## config.mk

```make
export PLATFORM = ihp-sg13g2
export DESIGN_NAME = shift_demux_deser
export DESIGN_NICKNAME = d
export VERILOG_FILES = /design/src/rtl/shift_demux_pkg.sv /design/src/rtl/shift_demux_deser_shift_in_reg.sv /design/src/rtl/shift_demux_deser.sv
export SDC_FILE = /design/constraint.sdc
export NUM_CORES = 1
export LEC_CHECK = 0
export ABC_AREA = 1
export BUFFER_PORTS_ARGS = -buffer_cell sg13g2_buf_2
export CAP_MARGIN = 5
export CORE_MARGIN = 18
export CORE_UTILIZATION = 49
export DETAILED_ROUTE_END_ITERATION = 10
export GPL_ROUTABILITY_DRIVEN = 0
export GPL_TIMING_DRIVEN = 0
export PLACE_DENSITY = 0.83
export REMOVE_ABC_BUFFERS = 1
export SYNTH_ARGS = -nofsm -noshare
export SYNTH_HDL_FRONTEND = slang
export SYNTH_HIERARCHICAL = 1
export SYNTH_SLANG_ARGS = --single-unit
```

## constraint.sdc

```tcl
create_clock -name clk -period 1.05 [get_ports clk]
set_input_delay 0.105 -clock clk [delete_from_list [all_inputs] [get_ports clk]]
set_output_delay 0.105 -clock clk [all_outputs]
set_load 0.005 [all_outputs]
```

## src/rtl/shift_demux_pkg.sv

```systemverilog
// Shared types and sizing helpers for the shift_demux deserializer.
// The SHIFT_DEMUX_PARITY_EN macro is consumed by the top module, not here.
package shift_demux_pkg;

  typedef enum logic [1:0] {
    IDLE    = 2'd0,
    COLLECT = 2'd1,
    HOLD    = 2'd2
  } state_t;

  localparam int DEFAULT_WIDTH = 8;

  // Counter width able to hold the value 'width' itself.
  function automatic int calc_cnt_w(input int width);
    return $clog2(width + 1);
  endfunction

endpackage

```

## src/rtl/shift_demux_deser_shift_in_reg.sv

```systemverilog
// Right-shift register with serial MSB-side input, enable and synchronous clear.
// Mirrors the upstream shift-select path that emits bit [0] first.
module shift_in_reg
  import shift_demux_pkg::*;
#(
  parameter int WIDTH = DEFAULT_WIDTH
) (
  input  logic             clk,
  input  logic             rst_n,
  input  logic             en,
  input  logic             clear,
  input  logic             din,
  output logic [WIDTH-1:0] q
);

  // Clear wins over a shift so a finished word never leaks into the next one.
  always_ff @(posedge clk or negedge rst_n) begin
    if (!rst_n) begin
      q <= '0;
    end else if (clear) begin
      q <= '0;
    end else if (en) begin
      q <= {din, q[WIDTH-1:1]};
    end
  end

endmodule

```

## src/rtl/shift_demux_deser.sv

```systemverilog
// Serial-to-parallel receiver: collects LSB-first bits and presents whole words.
// Define SHIFT_DEMUX_PARITY_EN to expect a trailing even-parity bit and add out_perr.
module shift_demux_deser
  import shift_demux_pkg::*;
#(
  parameter int WIDTH = DEFAULT_WIDTH,
`ifdef SHIFT_DEMUX_PARITY_EN
  localparam int CNT_W = calc_cnt_w(WIDTH + 1)
`else
  localparam int CNT_W = calc_cnt_w(WIDTH)
`endif
) (
  input  logic             clk,
  input  logic             rst_n,
  input  logic             in_valid,
  input  logic             in_bit,
  output logic             in_ready,
  output logic             out_valid,
  output logic [WIDTH-1:0] out_data,
  input  logic             out_ready,
  output logic             busy,
  output logic [CNT_W-1:0] bit_cnt
`ifdef SHIFT_DEMUX_PARITY_EN
  ,
  output logic             out_perr
`endif
);

`ifdef SHIFT_DEMUX_PARITY_EN
  localparam int TOTAL = WIDTH + 1;
`else
  localparam int TOTAL = WIDTH;
`endif
  localparam logic [CNT_W-1:0] LAST_IDX = CNT_W'(TOTAL - 1);

  state_t           state_q;
  state_t           state_d;
  logic             ready_en;
  logic [WIDTH-1:0] sr_q;
  logic             accept;
  logic             last_bit;
  logic             handshake;
  logic             shift_en;

  assign in_ready  = ready_en && (state_q != HOLD);
  assign accept    = in_valid && in_ready;
  assign last_bit  = accept && (bit_cnt == LAST_IDX);
  assign handshake = out_valid && out_ready;
  assign busy      = (bit_cnt != '0);

`ifdef SHIFT_DEMUX_PARITY_EN
  // The trailing parity bit is only checked, never shifted into the word.
  assign shift_en = accept && !last_bit;
`else
  assign shift_en = accept;
`endif

  shift_in_reg #(
    .WIDTH(WIDTH)
  ) u_shift_in_reg (
    .clk  (clk),
    .rst_n(rst_n),
    .en   (shift_en),
    .clear(handshake),
    .din  (in_bit),
    .q    (sr_q)
  );

  // in_ready stays low until the first clock after reset release.
  always_ff @(posedge clk or negedge rst_n) begin
    if (!rst_n) begin
      ready_en <= 1'b0;
    end else begin
      ready_en <= 1'b1;
    end
  end

  always_ff @(posedge clk or negedge rst_n) begin
    if (!rst_n) begin
      state_q <= IDLE;
    end else begin
      state_q <= state_d;
    end
  end

  always_comb begin
    state_d = state_q;
    case (state_q)
      IDLE: begin
        if (accept) begin
          state_d = last_bit ? HOLD : COLLECT;
        end
      end
      COLLECT: begin
        if (last_bit) begin
          state_d = HOLD;
        end
      end
      HOLD: begin
        if (handshake) begin
          state_d = IDLE;
        end
      end
      default: state_d = IDLE;
    endcase
  end

  always_ff @(posedge clk or negedge rst_n) begin
    if (!rst_n) begin
      bit_cnt <= '0;
    end else if (last_bit) begin
      bit_cnt <= '0;
    end else if (accept) begin
      bit_cnt <= bit_cnt + CNT_W'(1);
    end
  end

  // out_data is only loaded on HOLD entry, so it keeps the last word afterwards.
  always_ff @(posedge clk or negedge rst_n) begin
    if (!rst_n) begin
      out_valid <= 1'b0;
      out_data  <= '0;
    end else if (last_bit) begin
      out_valid <= 1'b1;
`ifdef SHIFT_DEMUX_PARITY_EN
      out_data  <= sr_q;
`else
      out_data  <= {in_bit, sr_q[WIDTH-1:1]};
`endif
    end else if (handshake) begin
      out_valid <= 1'b0;
    end
  end

`ifdef SHIFT_DEMUX_PARITY_EN
  always_ff @(posedge clk or negedge rst_n) begin
    if (!rst_n) begin
      out_perr <= 1'b0;
    end else if (last_bit) begin
      out_perr <= ^{sr_q, in_bit};
    end
  end
`endif

endmodule

```

==> impl_metrics.env, run 1 <==
export IMPL_tightestPinTransition_ps=233
export IMPL_critPathCaptureType="flop"
export IMPL_status="complete, no violations"
export IMPL_antenna_found_initial=0
export IMPL_crit_path_frequent_cell="nand2_1"
export IMPL_p_clk_share_pct=10.1
export IMPL_viasPerCell=5.64
export IMPL_route_detailed_wl_per_inst_um=22.3
export IMPL_syn_area_um2=1860
export IMPL_h_tree_depth=2
export IMPL_placed_area_um2=2020
export IMPL_cts_tree="built"
export IMPL_cts_hold_buf=0
export IMPL_finalHoldViolCount=0
export IMPL_slew_violations=0
export IMPL_dp_worst_setup_slack_ps=-305
export IMPL_grt_max_degree=9
export IMPL_drtPass1Iterations=4
export IMPL_synth_warnings=4
export IMPL_design_area_um2=2100
export IMPL_tap_cells=0
export IMPL_setup_violations=0
export IMPL_mostFrequentLayoutCells="25 x nand2_1, 25 x buf_2, 21 x dfrbpq_1"
export IMPL_rsz0062_at_grt="no"
export IMPL_clk_latency_ps=190
export IMPL_finalClockSkew_ps=7.02
export IMPL_clockRootBuffer="buf_2"
export IMPL_clock_fmax_mhz=1020
export IMPL_core_area_um2=3690
export IMPL_start_util_pct=50.4
export IMPL_diodes=0
export IMPL_die_area_um2=9520
export IMPL_clkTransAtPathRegs_ps=60
export IMPL_grt_total_usage_pct=4.58
export IMPL_slowest_stage="dfrbpq_1"
export IMPL_vias=716
export IMPL_nets=133
export IMPL_path_buf_inv=2
export IMPL_crit_fanout=8
export IMPL_drv_fanout=0
export IMPL_p_sw_uw=593
export IMPL_regArea_um2=1130
export IMPL_grt_pass1_vias=736
export IMPL_layout_drive_gt1_share_pct=33.9
export IMPL_path_class="reg -> reg"
export IMPL_p_sw_share_pct=22.2
export IMPL_grt_pass1_wl_mm=4.64
export IMPL_drtIter0Drc=52
export IMPL_hpwlAfterDp_mm=2.17
export IMPL_final_util_pct=56.9
export IMPL_instances_no_fill=127
export IMPL_syn_instance_count=97
export IMPL_required_ps=1120
export IMPL_final_period_utilization_pct=93.6
export IMPL_critPathLaunchType="flop"
export IMPL_ant_nets=0
export IMPL_cp_top_family="simple AND/OR/NAND/NOR gates"
export IMPL_internal_power_uw=2070
export IMPL_io_buffers=19
export IMPL_comb_power_share_pct=23.3
export IMPL_peakVddDrop_mv=16.3
export IMPL_multi_input_area_um2=606
export IMPL_hold_slack_ps=104
export IMPL_clkSinkCount=23
export IMPL_cts_made_buffers=5
export IMPL_p_seq_share_pct=66.5
export IMPL_maxCapViolCount=0
export IMPL_drcViolationCount=0
export IMPL_worstPathCellList="nand2_2, nand3_1, buf_2, inv_2, nor2_2, nand2_1, nand2_1"
export IMPL_placementRows=16
export IMPL_finalWorstSetupSlack_ps=67.3
export IMPL_place_inst=119
export IMPL_fp_dieW_um=97.6
export IMPL_finalCriticalPeriod_ps=983
export IMPL_overflow=0
export IMPL_n_fill_cell=209
export IMPL_clockBufferDepth=2
export IMPL_routed_wl_mm=2.83
export IMPL_ioPinCount=20
export IMPL_synthToLayoutAreaGrowth_pct=13.0
export IMPL_slew_headroom_pct=90.7
export IMPL_chipHeight_um=97.6
export IMPL_min_path_type="in -> reg"
export IMPL_max_stage_delay_ps=250
export IMPL_worstPathArrival_ps=1060
export IMPL_p_leak_uw=0.108
export IMPL_syn_avg_cell_area_um2=19.2
export IMPL_power_density_nw_per_um2=1270
[power groups by stage]
stage	clock, µW	combinational (µW)	sequential (µW)
floorplan	0	370	1760
global placement	0	590	1780
detailed placement	0	621	1790
CTS	279	632	1770
global route	327	694	1790
finish	270	621	1770
[registers in the layout, summed over array words and instances (netlist names)]
register	count
bit_cnt	4
out_data	8
out_valid	1
ready_en	1
state_q	2
u_shift_in_reg/q	7
[area by class of cell]
| type | count | area share, % |
|---|---|---|
| clock buffer | 5 | 2.16 |
| timing repair buffer | 26 | 11.1 |
| multi-input combinational | 59 | 28.9 |
| tie | 1 | 0.346 |
| inverter | 12 | 3.46 |
| clock inverter | 1 | 0.259 |
| sequential | 23 | 53.8 |
[per-stage QoR]
step | total power (µW) | TNS (ps)
2_1_floorplan | 2130 | 0
3_3_place_gp | 2370 | -1390
3_5_place_dp | 2410 | -2510
4_1_cts | 2680 | 0
5_1_grt | 2820 | 0
6_report | 2670 | 0
[tightest hold or removal path: stages]
cell and delay (ps):
buf_2 60, nand3_1 50, nand2_1 50
[per-layer routing]
layer	track usage, %	routed length, µm	vias to the layer above
Metal1	-	-	384
Metal2	12.7	1570	326
Metal3	6.49	1240	6
Metal4	0	18	0
Metal5	0	0	-
[what timing repair did]
item                                    in CTS  in global routing
gates resized for setup                      3                  3
pin swaps                                    0                  1
endpoints found under the setup margin      18                  8
setup buffers                                2                  0
[final timing paths]
path / startpoint / to / slack, ps / depth (start not counted)
worst max-delay path: state_q[1] / u_shift_in_reg/q[6] / 70 / 7
worst min-delay path: in_bit / u_shift_in_reg/q[7] / 100 / 3
worst max register to register: state_q[1] / u_shift_in_reg/q[6] / 70 / 7
worst min register to register: u_shift_in_reg/q[1] / u_shift_in_reg/q[1] / 300 / 2
max in group asynchronous: rst_n / out_data[0] / 520 / 3
min in group asynchronous: rst_n / state_q[0] / 230 / 2
Power figures use the tool's default switching activity.
==> run 2, diff against run 1 <==
Settings changed: CORE_MARGIN 18 to unset, CORE_UTILIZATION 49 to 50, PLACE_DENSITY 0.83 to 0.84, REMOVE_ABC_BUFFERS 1 to unset.
==> impl_metrics.env, run 2 (synthesis results as in run 1) <==
export IMPL_finalHoldViolCount=0
export IMPL_cts_made_buffers=5
export IMPL_ioPinCount=20
export IMPL_top_regs="out_data (8), u_shift_in_reg/q (7), bit_cnt (4)"
export IMPL_instances_no_fill=130
export IMPL_overflow=0
export IMPL_route_detailed_wl_per_inst_um=20.8
export IMPL_rsz0062_at_grt="no"
export IMPL_antenna_found_initial=0
export IMPL_grt_max_degree=9
export IMPL_status="complete, no violations"
export IMPL_start_util_pct=54.2
export IMPL_mostFrequentLayoutCells="25 x nand2_1, 25 x buf_2, 20 x dfrbpq_1"
export IMPL_chipHeight_um=96.0
export IMPL_regMostFlops="out_data"
export IMPL_ff2ff_path_depth=9
export IMPL_totalPowerFinal_uw=2690
export IMPL_path_class="reg -> reg"
export IMPL_drv_fanout=0
export IMPL_core_area_um2=3430
export IMPL_placementRows=15
export IMPL_clock_fmax_mhz=1050
export IMPL_required_ps=1130
export IMPL_tightestPinTransition_ps=230
export IMPL_p_leak_uw=0.0896
export IMPL_slew_headroom_pct=90.8
export IMPL_nets=136
export IMPL_clk_latency_ps=200
export IMPL_worstPathArrival_ps=1030
export IMPL_maxCapViolCount=0
export IMPL_hpwlAfterDp_mm=2.08
export IMPL_drcViolationCount=0
export IMPL_wl_metal2_mm=1.45
export IMPL_dp_worst_setup_slack_ps=-225
export IMPL_peakVddDrop_mv=3.52
export IMPL_cts_tree="built"
export IMPL_final_period_utilization_pct=90.9
export IMPL_setup_tns_ps=0
export IMPL_finalClockSkew_ps=7.44
export IMPL_clockBufferDepth=2
export IMPL_clkSinkCount=23
export IMPL_routed_wl_mm=2.70
export IMPL_h_tree_depth=2
export IMPL_grt_total_usage_pct=4.48
export IMPL_finalWorstSetupSlack_ps=95.3
export IMPL_drtIter0Drc=29
export IMPL_r2r_slack_ps=100
export IMPL_setup_violations=0
export IMPL_clkTransAtPathRegs_ps=70
export IMPL_diodes=0
export IMPL_min_to="u_shift_in_reg/q[7]"
export IMPL_layout_drive_gt1_share_pct=34.6
export IMPL_finalCriticalPeriod_ps=955
export IMPL_slew_violations=0
export IMPL_crit_fanout=8
export IMPL_r2r_start="state_q[0]"
export IMPL_top_layer="Metal5"
export IMPL_r2r_end="u_shift_in_reg/q[2]"
export IMPL_synthToLayoutAreaGrowth_pct=16.4
export IMPL_tap_cells=0
export IMPL_worstHoldStart="in_bit"
export IMPL_syn_num_nets=102
export IMPL_drtPass1Iterations=4
export IMPL_largest_reg_flops=8
export IMPL_critPathLaunchType="flop"
export IMPL_place_inst=121
export IMPL_dr_wl_metal3_mm=1.16
export IMPL_hold_depth=3
export IMPL_grt_pass1_vias=728
export IMPL_fp_dieW_um=96.0
export IMPL_io_buffers=19
export IMPL_hold_slack_ps=81.1
export IMPL_power_density_nw_per_um2=1240
export IMPL_viasPerCell=5.66
export IMPL_min_path_type="in -> reg"
export IMPL_grt_pass1_wl_mm=4.41
export IMPL_clockRootBuffer="buf_2"
export IMPL_die_area_um2=9210
export IMPL_wl_metal4_um=78
export IMPL_vias=736
export IMPL_ant_nets=0
export IMPL_critPathCaptureType="flop"
run 2: changes by cell type in the layout (fill, tap and decap cells not counted), sizes merged:
cell  delta
buf      +3
run 2: cell type report:
class / count / area (µm²)
multi-input combinational: 59 / 606
clock inverter: 1 / 5.44
sequential: 23 / 1130
tie: 1 / 7.26
buffer: 2 / 47.2
fill: 182 / 1270
inverter: 12 / 70.8
clock buffer: 5 / 45.4
timing repair buffer: 27 / 249
run 2: where the power goes:
group	internal, µW	switching [µW]
Combinational	368	275
Sequential	1630	138
Clock	98.1	177
Total	2100	591
run 2: worst max-delay path: stages, from the launching register on:
cell      delay, ps
dfrbpq_2        210
inv_4            30
nand2_2          40
nand3_1          60
buf_2           110
inv_1            50
buf_8            80
nor2_2          120
nand2_1          70
nand2_1          40
run 2: how the worst max path moves through the flow:
stage | startpoint | endpoint | depth (start not counted)
global placement | state_q[0] | out_data[4] | 6
finish | state_q[0] | u_shift_in_reg/q[2] | 9
CTS | state_q[0] | out_data[0] | 7
global route | state_q[0] | u_shift_in_reg/q[6] | 9
floorplan | state_q[0] | out_data[1] | 6
detailed placement | state_q[0] | out_data[4] | 7
run 2: timing repair:
| item | 4_1_cts | 5_1_grt |
|---|---|---|
| setup endpoints to repair | 9 | 16 |
| hold buffers | 0 | 0 |
| setup buffers | 1 | 2 |
| pin swaps | 0 | 1 |
| resized for setup | 2 | 5 |
| cloned | 0 | 0 |
run 2: routing by layer:
layer	vias up	global-route usage, %
Metal2	314	11.4
Metal4	2	0
Metal3	28	7.12
Metal1	392	-
Metal5	-	0
run 2: per-stage QoR:
stage	util [%]	area [µm²]
finish	63.1	2160
global route	63.1	2160
CTS	62.2	2130
detailed placement	60.3	2070
global placement	59.2	2030
floorplan	-	1860
==> run 3, diff against run 2 <==
Settings changed: CORE_AREA set to 18 18 81 84, CORE_UTILIZATION 50 to unset, DIE_AREA set to 0 0 99 102, PLACE_DENSITY 0.84 to 0.8, SYNTH_HIERARCHICAL 1 to unset.
==> impl_metrics.env, run 3 <==
export IMPL_finalClockSkew_ps=6.19
export IMPL_layout_commonest_cell="buf_2"
export IMPL_clockRootBuffer="buf_2"
export IMPL_placementRows=17
export IMPL_regMostFlops="out_data"
export IMPL_vias=746
export IMPL_core_area_um2=4010
export IMPL_setup_violations=0
export IMPL_routed_wl_mm=3.01
export IMPL_io_buffers=19
export IMPL_drtPass1Iterations=4
export IMPL_dp_worst_setup_slack_ps=-23.8
export IMPL_antenna_found_initial=0
export IMPL_drtIter0Drc=52
export IMPL_ys_top_cells_by_count="23 x dfrbpq_1, 15 x o21ai_1, 13 x inv_1, 13 x nand2_1, 9 x nand3_1"
export IMPL_synth_cell_type_count=21
export IMPL_crit_fanout=8
export IMPL_fp_dieW_um=99
export IMPL_tightestPinTransition_ps=233
export IMPL_ant_nets=0
export IMPL_status="complete, no violations"
export IMPL_route_detailed_wl_per_inst_um=22.8
export IMPL_yosys_top_cells_area="dfrbpq_1 63%, o21ai_1 7.6%, nand2_1 5.2%"
export IMPL_n_fill_cell=235
export IMPL_yosysTopAreaCellShare_pct=62.5
export IMPL_syn_num_nets=103
export IMPL_synth_ff_type="dfrbpq_1"
export IMPL_drv_fanout=0
export IMPL_die_area_um2=10100
export IMPL_syn_area_um2=1800
export IMPL_grt_total_usage_pct=4.63
export IMPL_grt_max_degree=9
export IMPL_clk_latency_ps=200
export IMPL_overflow=0
export IMPL_tap_cells=0
export IMPL_hold_slack_ps=65.3
export IMPL_grt_pass1_vias=805
export IMPL_p_leak_uw=0.126
export IMPL_start_util_pct=44.9
export IMPL_diodes=0
export IMPL_maxCapViolCount=0
export IMPL_slew_violations=0
export IMPL_slew_headroom_pct=90.7
export IMPL_ys_ff_latch=23
export IMPL_yosysMostFrequentCell="dfrbpq_1"
export IMPL_peakVddDrop_mv=8.95
export IMPL_h_tree_depth=2
export IMPL_clock_fmax_mhz=1030
export IMPL_path_class="reg -> reg"
export IMPL_cts_tree="built"
export IMPL_clkSinkCount=23
export IMPL_nets=138
export IMPL_finalCriticalPeriod_ps=974
export IMPL_synth_largest_area_cell="dfrbpq_1"
export IMPL_layout_drive_gt1_share_pct=31.1
export IMPL_chipHeight_um=102
export IMPL_hpwlAfterDp_mm=2.39
export IMPL_cts_made_buffers=5
export IMPL_clkTransAtPathRegs_ps=70
export IMPL_ys_seq_area_share_pct=62.5
export IMPL_mostFrequentLayoutCells="26 x buf_2, 22 x dfrbpq_1, 15 x o21ai_1"
export IMPL_clockBufferDepth=2
export IMPL_drcViolationCount=0
export IMPL_synth_warnings=1
export IMPL_finalWorstSetupSlack_ps=75.6
export IMPL_min_path_type="in -> reg"
export IMPL_critPathCaptureType="flop"
export IMPL_grt_pass1_wl_mm=4.84
export IMPL_syn_instance_count=98
export IMPL_placed_area_um2=2030
export IMPL_finalHoldViolCount=0
export IMPL_required_ps=1130
export IMPL_power_density_nw_per_um2=1240
export IMPL_cts_hold_buf=0
export IMPL_synthToLayoutAreaGrowth_pct=18.0
export IMPL_rsz0062_at_grt="yes"
export IMPL_top_regs="out_data (8), u_shift_in_reg.q (7), bit_cnt (4)"
export IMPL_worstPathArrival_ps=1060
export IMPL_critPathLaunchType="flop"
export IMPL_final_period_utilization_pct=92.8
export IMPL_largest_reg_flops=8
export IMPL_ioPinCount=20
export IMPL_syn_avg_cell_area_um2=18.4
export IMPL_totalPowerFinal_uw=2640
export IMPL_viasPerCell=5.65
export IMPL_design_area_um2=2130
run 3: cell count changes in the layout (fill, tap and decap cells not counted), moves of 3 or more:
cell and change:
nand2_1 -13, nor2b_2 -3, mux2_2 -8, o21ai_1 +15
run 3: routing by layer:
metal / global-route usage, % / vias to the layer above / wire length [µm]
Metal3: 6.58 / 4 / 1220
Metal5: 0 / - / 0
Metal2: 12.6 / 340 / 1750
Metal1: - / 402 / -
Metal4: 0 / 0 / 34
run 3: where the power goes:
group / internal [µW] / switching (µW)
clock: 98.1 / 174
combinational: 285 / 301
sequential: 1640 / 137
run 3: path summary, 6_finish.rpt:
kind / startpoint / endpoint / slack [ps] / cells after the start
worst max-delay path: state_q[1] / state_q[1] / 80 / 9
min in group asynchronous: rst_n / u_shift_in_reg.q[2] / 200 / 2
worst min register to register: u_shift_in_reg.q[3] / u_shift_in_reg.q[2] / 300 / 2
worst min-delay path: out_ready / out_valid / 70 / 2
max in group asynchronous: rst_n / bit_cnt[0] / 540 / 3
worst max register to register: state_q[1] / state_q[1] / 80 / 9
run 3: kinds of logic after synthesis:
group / count (synthesis) / share of synthesized area (%)
mux: 1 / 1.01
other cells: 1 / 0.403
simple gates: 34 / 16.8
xor+xnor: 3 / 2.42
flops: 23 / 62.5
compound gates: 18 / 9.26
buf+inv: 18 / 7.55
run 3: layout make-up:
type	count	area (µm²)	share of cell area [%]
Sequential cell	23	1130	53.1
Multi-Input combinational cell	56	541	25.4
Timing Repair Buffer	28	263	12.4
Inverter	15	88.9	4.18
Buffer	3	47.2	2.22
Clock buffer	5	45.4	2.13
Tie cell	1	7.26	0.341
Clock inverter	1	5.44	0.256
run 3: critical path: stages, from the launching register on:
cell	delay, ps
dfrbpq_2	210
inv_4	40
nor2_2	40
nor3_2	140
nand2_2	90
buf_4	90
buf_4	100
nand3_1	60
nand2_1	60
nand2_1	40
run 3: what timing repair did:
action,in CTS,in global routing
endpoints found under the hold margin,0,0
gates resized for setup,2,7
setup buffers,0,1
pin swaps,0,3
endpoints found under the setup margin,9,17
run 3: per-stage QoR:
stage               TNS (ps)  instances  util [%]
finish                     0        132      53.0
global route           -5.26        132      53.0
CTS                        0        131      52.0
detailed placement     -30.7        125      50.7
global placement           0        117      49.2
floorplan                  0         98         -
